$ cat config.mk
export PLATFORM = asap7
export DESIGN_NAME = tug_war_engine
export DESIGN_NICKNAME = d
export VERILOG_FILES = /design/src/rtl/tug_war_pkg.sv /design/src/rtl/tug_war_engine_lfsr.sv /design/src/rtl/tug_war_engine.sv
export SDC_FILE = /design/constraint.sdc
export NUM_CORES = 1
export LEC_CHECK = 0
export CAP_MARGIN = 20
export CORE_ASPECT_RATIO = 1.25
export CORE_UTILIZATION = 52
export CORNER = TC
export CTS_CLUSTER_DIAMETER = 8
export DETAILED_ROUTE_END_ITERATION = 8
export DONT_BUFFER_PORTS = 1
export PLACE_DENSITY = 0.81
export REMOVE_ABC_BUFFERS = 1
export SKIP_CTS_REPAIR_TIMING = 1
export SYNTH_ARGS = -nofsm -noshare
export SYNTH_HDL_FRONTEND = slang
export SYNTH_HIERARCHICAL = 1
export SYNTH_MINIMUM_KEEP_SIZE = 0
export SYNTH_SLANG_ARGS = --single-unit
export TNS_END_PERCENT = 10
$ cat constraint.sdc
# times in ps, capacitances in fF
create_clock -name clk -period 495 [get_ports clk]
set_input_delay 24.75 -clock clk [delete_from_list [all_inputs] [get_ports clk]]
set_output_delay 24.75 -clock clk [all_outputs]
set_load 5 [all_outputs]
$ cat src/rtl/tug_war_pkg.sv
// Shared types and helpers for the tug-of-war engine.
// Contents:
//   tw_state_t  - round/match FSM state
//   lfsr_taps() - XNOR Fibonacci tap mask for LFSR widths 8..16
//   tw_centre() - centre light index for a playfield width
package tug_war_pkg;

  typedef enum logic [1:0] {
    PLAY       = 2'd0,
    ROUND_OVER = 2'd1,
    MATCH_OVER = 2'd2
  } tw_state_t;

  // Centre light of the default 9-wide field.
  localparam int TW_DEF_FIELD_W = 9;
  localparam int TW_DEF_CENTRE  = TW_DEF_FIELD_W / 2;

  function automatic int tw_centre(input int width);
    return width / 2;
  endfunction

  // Tap masks, bit positions 0-based (e.g. width 10 -> bits 9 and 6).
  function automatic logic [15:0] lfsr_taps(input int width);
    case (width)
      8:       return 16'h00B8;  // 7,5,4,3
      9:       return 16'h0110;  // 8,4
      10:      return 16'h0240;  // 9,6
      11:      return 16'h0500;  // 10,8
      12:      return 16'h0829;  // 11,5,3,0
      13:      return 16'h100D;  // 12,3,2,0
      14:      return 16'h2015;  // 13,4,2,0
      15:      return 16'h6000;  // 14,13
      16:      return 16'hD008;  // 15,14,12,3
      default: return 16'h0000;
    endcase
  endfunction

endpackage

$ cat src/rtl/tug_war_engine_lfsr.sv
// XNOR Fibonacci LFSR used as the cyber player's random source.
// Resets to 0; with XNOR feedback the all-ones state is a fixed point
// whose only predecessor is itself, so it is never entered from reset.
// Ports:
//   clk   - clock
//   reset - async active-high reset, clears q
//   q     - current LFSR state, steps every cycle
module lfsr_gen
  import tug_war_pkg::*;
#(
  parameter int W = 10
) (
  input  logic         clk,
  input  logic         reset,
  output logic [W-1:0] q
);

  localparam logic [15:0]  TAPS_FULL = lfsr_taps(W);
  localparam logic [W-1:0] TAPS      = TAPS_FULL[W-1:0];

  logic [W-1:0] r_q;
  logic         w_fb;

  assign w_fb = ~^(r_q & TAPS);
  assign q    = r_q;

  always_ff @(posedge clk or posedge reset) begin
    if (reset) r_q <= '0;
    else       r_q <= {r_q[W-2:0], w_fb};
  end

endmodule

$ cat src/rtl/tug_war_engine.sv
// Tug-of-war game core: human player (right, goal at bit 0) against an
// LFSR-driven cyber player (left, goal at bit FIELD_W-1). A one-hot light
// moves one step per accepted press; pushing it past an end scores a round,
// and the first to WIN_ROUNDS round wins takes the match.
// Optional build macro: TUG_WAR_AUTO_SERVE_EN - when defined, ROUND_OVER
// returns to PLAY by itself after SERVE_DLY cycles.
// Ports:
//   clk, reset    - clock, async active-high reset
//   soft_rst      - sync level: re-centre / next round / new match
//   press_h       - human button (synchronised level), edge-detected here
//   cyber_thresh  - cyber presses whenever thresh > LFSR; 0 = never
//   field         - one-hot light position
//   score_h/c     - round wins, human / cyber
//   round_over    - high in ROUND_OVER and MATCH_OVER
//   match_over    - high in MATCH_OVER
//   winner_h      - last round won by human
module tug_war_engine
  import tug_war_pkg::*;
#(
  parameter int FIELD_W    = 9,
  parameter int LFSR_W     = 10,
  parameter int SCORE_W    = 3,
  parameter int WIN_ROUNDS = 7,
  parameter int SERVE_DLY  = 16
) (
  input  logic               clk,
  input  logic               reset,
  input  logic               soft_rst,
  input  logic               press_h,
  input  logic [LFSR_W-1:0]  cyber_thresh,
  output logic [FIELD_W-1:0] field,
  output logic [SCORE_W-1:0] score_h,
  output logic [SCORE_W-1:0] score_c,
  output logic               round_over,
  output logic               match_over,
  output logic               winner_h
);

  localparam logic [FIELD_W-1:0] CENTRE_1H = FIELD_W'(1) << tw_centre(FIELD_W);
  localparam logic [SCORE_W-1:0] LAST_WIN  = SCORE_W'(WIN_ROUNDS - 1);

  tw_state_t          r_state;
  logic [FIELD_W-1:0] r_field;
  logic [SCORE_W-1:0] r_score_h;
  logic [SCORE_W-1:0] r_score_c;
  logic               r_round_over;
  logic               r_match_over;
  logic               r_winner_h;
  logic               r_press_q;

  logic [LFSR_W-1:0]  w_lfsr;
  logic               w_hp;
  logic               w_cp;
  logic               w_serve_done;

  lfsr_gen #(.W(LFSR_W)) u_lfsr (
    .clk   (clk),
    .reset (reset),
    .q     (w_lfsr)
  );

  assign w_hp = press_h & ~r_press_q;
  assign w_cp = (cyber_thresh > w_lfsr);

`ifdef TUG_WAR_AUTO_SERVE_EN
  localparam int SRV_W = $clog2(SERVE_DLY + 1);

  logic [SRV_W-1:0] r_serve_cnt;

  // Counts ROUND_OVER cycles; done on the last one so the state spends
  // exactly SERVE_DLY cycles there.
  assign w_serve_done = (r_state == ROUND_OVER) &&
                        (r_serve_cnt == SRV_W'(SERVE_DLY - 1));

  always_ff @(posedge clk or posedge reset) begin
    if (reset)
      r_serve_cnt <= '0;
    else if (r_state == ROUND_OVER && !soft_rst && !w_serve_done)
      r_serve_cnt <= r_serve_cnt + SRV_W'(1);
    else
      r_serve_cnt <= '0;
  end
`else
  // No auto-serve: ROUND_OVER waits for soft_rst. The term keeps SERVE_DLY
  // referenced without affecting logic.
  assign w_serve_done = 1'b0 & (SERVE_DLY == 0);
`endif

  always_ff @(posedge clk or posedge reset) begin
    if (reset) begin
      r_state      <= PLAY;
      r_field      <= CENTRE_1H;
      r_score_h    <= '0;
      r_score_c    <= '0;
      r_round_over <= 1'b0;
      r_match_over <= 1'b0;
      r_winner_h   <= 1'b0;
      r_press_q    <= 1'b0;
    end else begin
      r_press_q <= press_h;
      case (r_state)
        PLAY: begin
          if (soft_rst) begin
            r_field <= CENTRE_1H;
          end else if (w_hp && !w_cp) begin
            if (r_field[0]) begin
              r_score_h    <= r_score_h + SCORE_W'(1);
              r_winner_h   <= 1'b1;
              r_round_over <= 1'b1;
              if (r_score_h == LAST_WIN) begin
                r_state      <= MATCH_OVER;
                r_match_over <= 1'b1;
              end else begin
                r_state <= ROUND_OVER;
              end
            end else begin
              r_field <= r_field >> 1;
            end
          end else if (w_cp && !w_hp) begin
            if (r_field[FIELD_W-1]) begin
              r_score_c    <= r_score_c + SCORE_W'(1);
              r_winner_h   <= 1'b0;
              r_round_over <= 1'b1;
              if (r_score_c == LAST_WIN) begin
                r_state      <= MATCH_OVER;
                r_match_over <= 1'b1;
              end else begin
                r_state <= ROUND_OVER;
              end
            end else begin
              r_field <= r_field << 1;
            end
          end
        end
        ROUND_OVER: begin
          if (soft_rst || w_serve_done) begin
            r_field      <= CENTRE_1H;
            r_state      <= PLAY;
            r_round_over <= 1'b0;
          end
        end
        MATCH_OVER: begin
          if (soft_rst) begin
            r_field      <= CENTRE_1H;
            r_score_h    <= '0;
            r_score_c    <= '0;
            r_winner_h   <= 1'b0;
            r_state      <= PLAY;
            r_round_over <= 1'b0;
            r_match_over <= 1'b0;
          end
        end
        default: begin
          r_state      <= PLAY;
          r_field      <= CENTRE_1H;
          r_round_over <= 1'b0;
          r_match_over <= 1'b0;
        end
      endcase
    end
  end

  assign field      = r_field;
  assign score_h    = r_score_h;
  assign score_c    = r_score_c;
  assign round_over = r_round_over;
  assign match_over = r_match_over;
  assign winner_h   = r_winner_h;

endmodule
After elaboration in Yosys (flattened, before gate mapping) --
Cells that the tools add are included.
Storage, ports and cells: flip-flop bits (word level) 31, bits of input ports 14, output and inout bits 18
Cells by class: $add $sub $neg 2, $lt $le $gt $ge 1, eq/ne operators 20, muxes and demuxes 46, bitwise operators 3, reductions and logical operators 16
Operator list (count):
- $mux W9 | 6
- $mux W3 | 8
- $pmux W9 S2 | 1
- $mux W1 | 17
- $mux W2 | 8
- $ne A3 B3 Y1 const B | 5
- $ne A2 B2 Y1 const B | 7
- $ne A4 B4 Y1 const B | 3
- $pmux W3 S2 | 2
- $reduce_and A6 Y1 | 2
- $gt A10 B10 Y1 | 1
- $reduce_and A5 Y1 | 2
- $reduce_xnor A10 Y1 | 1
- $reduce_and A8 Y1 | 1
- $add A3 B1 Y3 const B | 2
- $eq A3 B3 Y1 const B | 2
- $reduce_and A3 Y1 | 2
- $pmux W1 S2 | 2
- $pmux W2 S2 | 1
- $reduce_and A4 Y1 | 1
- $pmux W1 S3 | 1
- $eq A2 B1 Y1 const B | 1
- $eq A2 B2 Y1 const B | 1
- $logic_and A1 B1 Y1 | 2
- other kinds (7) | 9

Longest topological paths before layout --
Gate-level depths: netlist of the first run.
depth in word-level cells 8, gate-level depth with buffers 12

Modules after synthesis --
Netlist of the first run, hierarchy kept.
Modules (own cells, without submodules):
- tug_war_engine | instances 1, cells an instance 192, area each 24.976 um^2, seq. area each 7.961 um^2
- lfsr_gen | instances 1, cells an instance 23, area each 4.491 um^2, seq. area each 3.791 um^2

Worst setup path after synthesis of the first run --
OpenSTA, ideal clock, no wires.
path kind flip-flop to flip-flop, start point register u_lfsr.r_q[6] (netlist: u_lfsr/q[6]), end point register r_field[7] (netlist: field[7]), library setup time 18.8 ps, data arrival time 348.8 ps, required time 476.2 ps, path slack 127.5 ps, stages on the path, launching flop included 12, buffers on the path 2, clock period less this slack 367.5 ps, path through DFFASRHQNx1 > INVx1 > XNOR2x1 > AND4x2 > NAND3x1 > OR2x2 > OA211x2 > AO221x1 > BUFx6f > BUFx12f > NAND2x1 > OA21x2
On the way: word-level cells in the longest chain between the ends 6, elaborated cells on any way between the ends 11
RTL lines:
- start, declared | line tug_war_engine_lfsr.sv:21 | logic [W-1:0] r_q;
- start signal, assigned | line tug_war_engine_lfsr.sv:29 | else r_q <= {r_q[W-2:0], w_fb};
- $gt A10 B10 Y1 (*) | line tug_war_engine.sv:63 | assign w_cp = (cyber_thresh > w_lfsr);
- $logic_not A1 Y1 | line tug_war_engine.sv:105 | end else if (w_hp && !w_cp) begin
- $logic_and A1 B1 Y1 | line tug_war_engine.sv:105
- $mux W9 | line tug_war_engine.sv:105
- $mux W9 | line tug_war_engine.sv:103 | if (soft_rst) begin
- $pmux W9 S2 | line tug_war_engine.sv:101 | case (r_state)
- end signal, assigned | line tug_war_engine.sv:117 | r_field <= r_field >> 1;
- end signal, assigned | line tug_war_engine.sv:131 | r_field <= r_field << 1;
- end, declared | line tug_war_engine.sv:43 | logic [FIELD_W-1:0] r_field;
Mark *: on every way between the ends. The rest lies on a longest branch, timed or not. A chain may end at the register's enable or synchronous reset.

Worst setup path after layout of the first run --
start point register u_lfsr.r_q[6] (netlist: u_lfsr/q[6]), end point register r_field[4] (netlist: field[4])
Same word-level chain as after synthesis.

==> results of run 1 <==
state kept, by name (all words and copies together), names as in the netlist:
name        cells
u_lfsr/q       10
field           9
score_c         3
score_h         3
r_state         2
match_over      1
r_press_q       1
round_over      1
winner_h        1
cell type report:
class,count,area share (%)
Tie cell,31,4.19
Tap cell,60,5.41
Sequential cell,31,36.4
Inverter,44,6.04
Clock buffer,6,1.35
Multi-Input combinational cell,129,45.1
Timing Repair Buffer,7,1.58
worst paths after layout:
kind                       cells past startpoint                      to                  start
setup / recovery                               9    field[4]$_DFFE_PP1P_  u_lfsr/q[6]$_DFF_PP0_
hold / removal                                 1  score_c[0]$_DFFE_PP0P_                  reset
setup reg to reg                               9    field[4]$_DFFE_PP1P_  u_lfsr/q[6]$_DFF_PP0_
hold reg to reg                                1   u_lfsr/q[5]$_DFF_PP0_  u_lfsr/q[4]$_DFF_PP0_
max in group asynchronous                      1    field[4]$_DFFE_PP1P_                  reset
min in group clk                               4  score_h[2]$_DFFE_PP0P_               soft_rst
routing by layer:
| metal | track usage (%) | routed length, um |
|---|---|---|
| M2 | 14.6 | 164 |
| M3 | 15.1 | 275 |
| M4 | 3.24 | 58 |
| M5 | 2.18 | 22 |
| M6 | 0 | 0 |
| M7 | 0 | 0 |
logic make-up (layout without fill, tap and decap cells):
kind of cell             Yosys count  after routing  synth area share (%)
AO/OA/AOI/OAI                     57             57                  23.2
buffers and inverters             53             57                  10.4
flip-flops                        31             31                  39.9
adder cells (fa/ha/maj)            1              1                 0.495
other                              2             31                 0.297
XOR/XNOR                          12             12                  6.78
AND/OR/NAND/NOR                   59             59                  19.0
stage by stage:
stage | worst slack [ps] | util [%] | instances | power [mW] | hold slack (ps)
final | 65.9 | 59.6 | 308 | 0.250 | -0.966
after CTS | 64.7 | 58.7 | 301 | 0.250 | -44.5
after detailed placement | 71.6 | 57.8 | 295 | 0.216 | 14.5
after global routing | 50.8 | 59.6 | 308 | 0.259 | 1.71
after floorplan | 91.3 | - | 235 | 0.204 | 14.4
after global placement | 78.3 | 57.8 | 295 | 0.215 | 14.5
cells in the final DEF, fill, tap and decap left out, types with 3 or more instances in the layout:
cell type,n
XNOR2x2,7
OR2x2,3
AO21x1,7
OA211x2,4
AOI21x1,3
NAND2x1,13
AO22x1,5
OAI21x1,6
AND4x2,3
DFFASRHQNx1,31
INVx1,42
XNOR2x1,5
OA21x2,15
OR3x1,6
AND2x2,7
OR4x1,5
TIEHIx1,31
NOR2x1,4
AO32x1,5
AND3x1,12
AO221x1,4
BUFx2,13
critical path: stages, from the launching register on:
cell	delay, ps
DFFASRHQNx1	70
INVx1	26
XNOR2x1	25
AND4x2	41
AND2x2	21
AO221x1	53
AO211x2	44
AO221x1	78
OR4x1	34
AND2x4	19
where the power goes:
part / switching [mW] / internal, mW / total [mW] / leakage (nW)
sequential: 0.0185 / 0.0820 / 0.100 / 5.16
combinational: 0.0723 / 0.0422 / 0.115 / 15.8
clock: 0.0227 / 0.0123 / 0.0350 / 0.409
==> summary.txt, run 1 <==
Global routing
  • Largest net degree at the start of global routing: 22
  • Number of global-route vias before repair: 1,789
  • First-pass GRT wire length: 851 um
  • Gr ovfl total: 0
  • GRT Util Overall: 7.21%

STA
  • Fin. Hold Viols: 4
  • Final setup vio count: 0
  • Worst slew pin tran: 191 ps
  • Fin. max-slew vios: 0
  • Tmin final: 429 ps
  • Worst Hold Slack: -0.966 ps
  • Clock skew: 4.04 ps
  • Setup_tns: 0 ps
  • Slew margin rel.: 40.3%
  • Period utilization: 86.7%
  • F_max: 2.33 GHz
  • Unrepaired setup endpoints after global routing: false

Layout
  • # nets final: 263
  • Design Area, Final: 32.3 sq um
  • Multi-input logic area: 14.6 sq um
  • Fillers: 302
  • Syn-to-layout area delta: 9.70%
  • FF/Latch Area: 11.8 sq um
  • Share of cells above drive strength 1: 25.0%
  • N_diodes: 0

Clock network
  • CTS buffer count: 5
  • TritonCTS clock tree: built
  • Clk sinks: 31
  • Root buffer cell: BUFx2
  • H-Tree Depth: 2
  • Maximum clock path buffer count: 2
  • Worst-path clk slew: 28 ps
  • Worst-Skew Late Latency: 49 ps

Critical path
  • Setup crit end kind: flop
  • CP max FO: 14
  • Register-to-register setup slack: 66 ps
  • WP data required: 528 ps
  • Critical path type: reg2reg
  • Arr. time, crit path: 462 ps
  • Worst setup SP type: flop

Synthesis
  • Biggest area consumer among synthesized cells: DFFASRHQNx1
  • Register area share after synthesis: 39.9%
  • Main area contributors after synthesis: DFFASRHQNx1 (40%), INVx1 (6.2%), OA21x2 (5.2%), NAND2x1 (3.9%), XNOR2x2 (3.8%)
  • Most frequent cell after synthesis: INVx1
  • Syn_area_per_cell: 0.137 sq um
  • Synth cell count leaders: INVx1 (42), DFFASRHQNx1 (31), OA21x2 (15), NAND2x1 (13), AND3x1 (12)
  • Synthesized area: 29.5 sq um
  • Yosys top cell area share: 39.9%
  • Flops & latches, synth: 31
  • Synth unique cells: 38
  • Synth Warn #: 33
  • Prevailing post-synth register cell: DFFASRHQNx1
  • Async set-reset flop share out of synthesis: 100%
  • Synth Instances: 215

Floorplanning
  • Core Area: 54.2 sq um
  • Die W: 8.73 um
  • Initial core utilization: 54.3%
  • Die Y: 10.4 um
  • Die Area: 90.9 sq um
  • I/O pin count: 32
  • Row count: 30

Routing
  • DR WL/cell: 1.69 um
  • Drt first pass iters: 3
  • Overall routed net length: 520 um
  • DRC: 0
  • Vias: 1,979
  • Initial DRC count: 50
  • Post-DRT Antenna Nets: 0
  • DR vias/cell: 6.43

Outcome
  • Status: complete, but fails checks
  • Failing checks: hold timing

Placement
  • DP HPWL: 402 um
  • GPL Wtd Cong: 0.535
  • Area after DPL: 31.4 sq um
  • Port Buffer Count: 0

Power and ir drop
  • P_leak: 21.4 nW
  • Pwr Density: 7740 mW/mm^2
  • VDD IR max: 1270 uV

Flow run
  • Maxcap violations: 0

Min path
  • Worst min path class: in2async
(Power assumes the default switching activity.)
==> run 2, diff against run 1 <==
CORE_ASPECT_RATIO = 2   (was 1.25)
==> run 2 against run 1 <==
Against the previous run:
- critical path depth unchanged
- final area up 2.6%
- clock skew up 0.28 ps
- worst setup slack worse by 7.4 ps
- power up 6.1%
- non-clock buffer count unchanged
- highest routed layer unchanged
- register-to-register slack worse by 7 ps
- global-route usage up 0.56 points
- maximum frequency down 1.7%
- hold slack better by 6.6 ps
- routed wire length up 7.9%
- first-iteration DRC count down 6.0%
- the run now ends clean
==> summary.txt, run 2 (synthesis results as in run 1) <==
Outcome
  • Status: completed

Layout
  • Fillers: 314
  • Most common cell after layout, fill and taps aside: INVx1
  • Commonest cells after routing, fill and taps aside: INVx1 (42), DFFASRHQNx1 (31), TIEHIx1 (31)
  • Syn-to-layout area delta: 12.5%
  • Max reg flops: 10
  • # nets final: 263
  • Share of cells above drive strength 1: 25.3%
  • N_diodes: 0
  • Layout Utilization: 59.5%

Floorplanning
  • I/O pin count: 32
  • Row count: 39
  • Initial core utilization: 52.9%
  • Die Area: 92.6 sq um
  • Die W: 7.32 um
  • Die Y: 12.6 um
  • Core Area: 55.7 sq um

Flow run
  • Maxcap violations: 0

STA
  • Unrepaired setup endpoints after global routing: false
  • Slew margin rel.: 41.8%
  • Final setup vio count: 0
  • Fin. max-slew vios: 0
  • F_max: 2.29 GHz
  • Fin. Hold Viols: 0
  • Period utilization: 88.2%
  • Worst slew pin tran: 186 ps
  • Setup_tns: 0 ps
  • Tmin final: 437 ps
  • Clock skew: 4.32 ps

Clock network
  • Worst-Skew Late Latency: 51 ps
  • CTS buffer count: 5
  • Worst-path clk slew: 28 ps
  • TritonCTS clock tree: built
  • Maximum clock path buffer count: 2
  • Clk sinks: 31
  • H-Tree Depth: 2
  • Root buffer cell: BUFx2

Critical path
  • Setup crit end kind: flop
  • Arr. time, crit path: 472 ps
  • Highest cell delay on the worst timing path: 78 ps
  • Critical path type: reg2reg
  • WP data required: 530 ps
  • CP dominant cell by count: AO221x1
  • CP max FO: 14
  • Worst-path cell chain: INVx1, XNOR2x1, AND4x2, AND2x2, AO221x1, AO211x2, AO221x1, OR4x1, AND2x4
  • Slowest CP cell: AO221x1
  • Worst setup SP type: flop

Power and ir drop
  • Sw frac: 43.6%
  • Combinational Power Share: 43.5%
  • VDD IR max: 4580 uV
  • Int Power: 150 uW
  • P_leak: 21.9 nW
  • Clk pwr share: 18.7%
  • Pwr Density: 8000 mW/mm^2
  • Sequential fraction of design power: 37.8%
  • NetSw: 116 uW

Routing
  • Post-DRT Antenna Nets: 0
  • Overall routed net length: 561 um
  • Initial DRC count: 47
  • DR WL/cell: 1.72 um
  • DRC: 0
  • DR vias/cell: 6.19
  • Drt first pass iters: 4
  • Vias: 2,024

Placement
  • Port Buffer Count: 0
  • DP HPWL: 439 um
  • GPL Wtd Cong: 0.550

Global routing
  • Gr ovfl total: 0
  • First-pass GRT wire length: 901 um
  • Largest net degree at the start of global routing: 22
  • GRT Util Overall: 7.77%
  • Number of global-route vias before repair: 1,867

Min path
  • Worst min path class: in2reg
run 2: changes by cell type in the layout (fill, tap and decap cells not counted), sizes merged:
cell / change
BUF: +1
run 2: power by group through the flow:
stage | combinational (mW) | sequential [mW] | clock, mW
after floorplan | 0.105 | 0.0995 | 0
after global placement | 0.113 | 0.102 | 0
after detailed placement | 0.114 | 0.102 | 0
after CTS | 0.115 | 0.100 | 0.0503
after global routing | 0.120 | 0.102 | 0.0518
final | 0.115 | 0.100 | 0.0495
run 2: worst max-delay path, delay by kind of cell, from the launching register on:
kind,cells,cell delay [ps]
compound gates,3,175
xor+xnor,1,26
buf+inv,1,28
flops,1,71
simple gates,4,117
run 2: layout make-up:
type	count	area (sq um)	share of cell area [%]
multi-input cells	129	14.6	43.9
flip-flops and latches	31	11.8	35.4
well taps	78	2.27	6.86
inverters	44	1.95	5.89
tie cells	31	1.36	4.09
clock buffers	7	0.744	2.24
repair buffers	7	0.510	1.54
run 2: per-stage QoR:
step	instances	area, sq um	total power [mW]	setup slack, ps	hold WS (ps)
finish	327	33.2	0.265	58.5	5.62
global route	327	33.2	0.274	46.0	1.69
CTS	320	32.6	0.265	61.3	-46.1
detailed placement	313	31.9	0.216	66.1	14.5
global placement	313	31.9	0.215	76.9	14.5
floorplan	235	29.6	0.204	91.3	14.4
run 2: layer usage:
metal / GRT usage (%) / vias up / routed length (um)
M2: 13.7 / 1144 / 165
M5: 3.45 / 0 / 29
M1: - / 753 / -
M7: 0 / - / 0
M4: 3.19 / 26 / 39
M3: 17.4 / 101 / 326
M6: 0 / 0 / 0
run 2: final timing paths:
check | from | endpoint | slack, ps | cells past startpoint
setup / recovery | u_lfsr/q[6]$_DFF_PP0_ | field[4]$_DFFE_PP1P_ | 58 | 9
max in group asynchronous | reset | field[4]$_DFFE_PP1P_ | 383 | 3
min in group asynchronous | reset | u_lfsr/q[0]$_DFF_PP0_ | 12 | 4
hold reg to reg | u_lfsr/q[4]$_DFF_PP0_ | u_lfsr/q[5]$_DFF_PP0_ | 53 | 1
setup reg to reg | u_lfsr/q[6]$_DFF_PP0_ | field[4]$_DFFE_PP1P_ | 58 | 9
hold / removal | soft_rst | field[0]$_DFFE_PP0P_ | 6 | 2
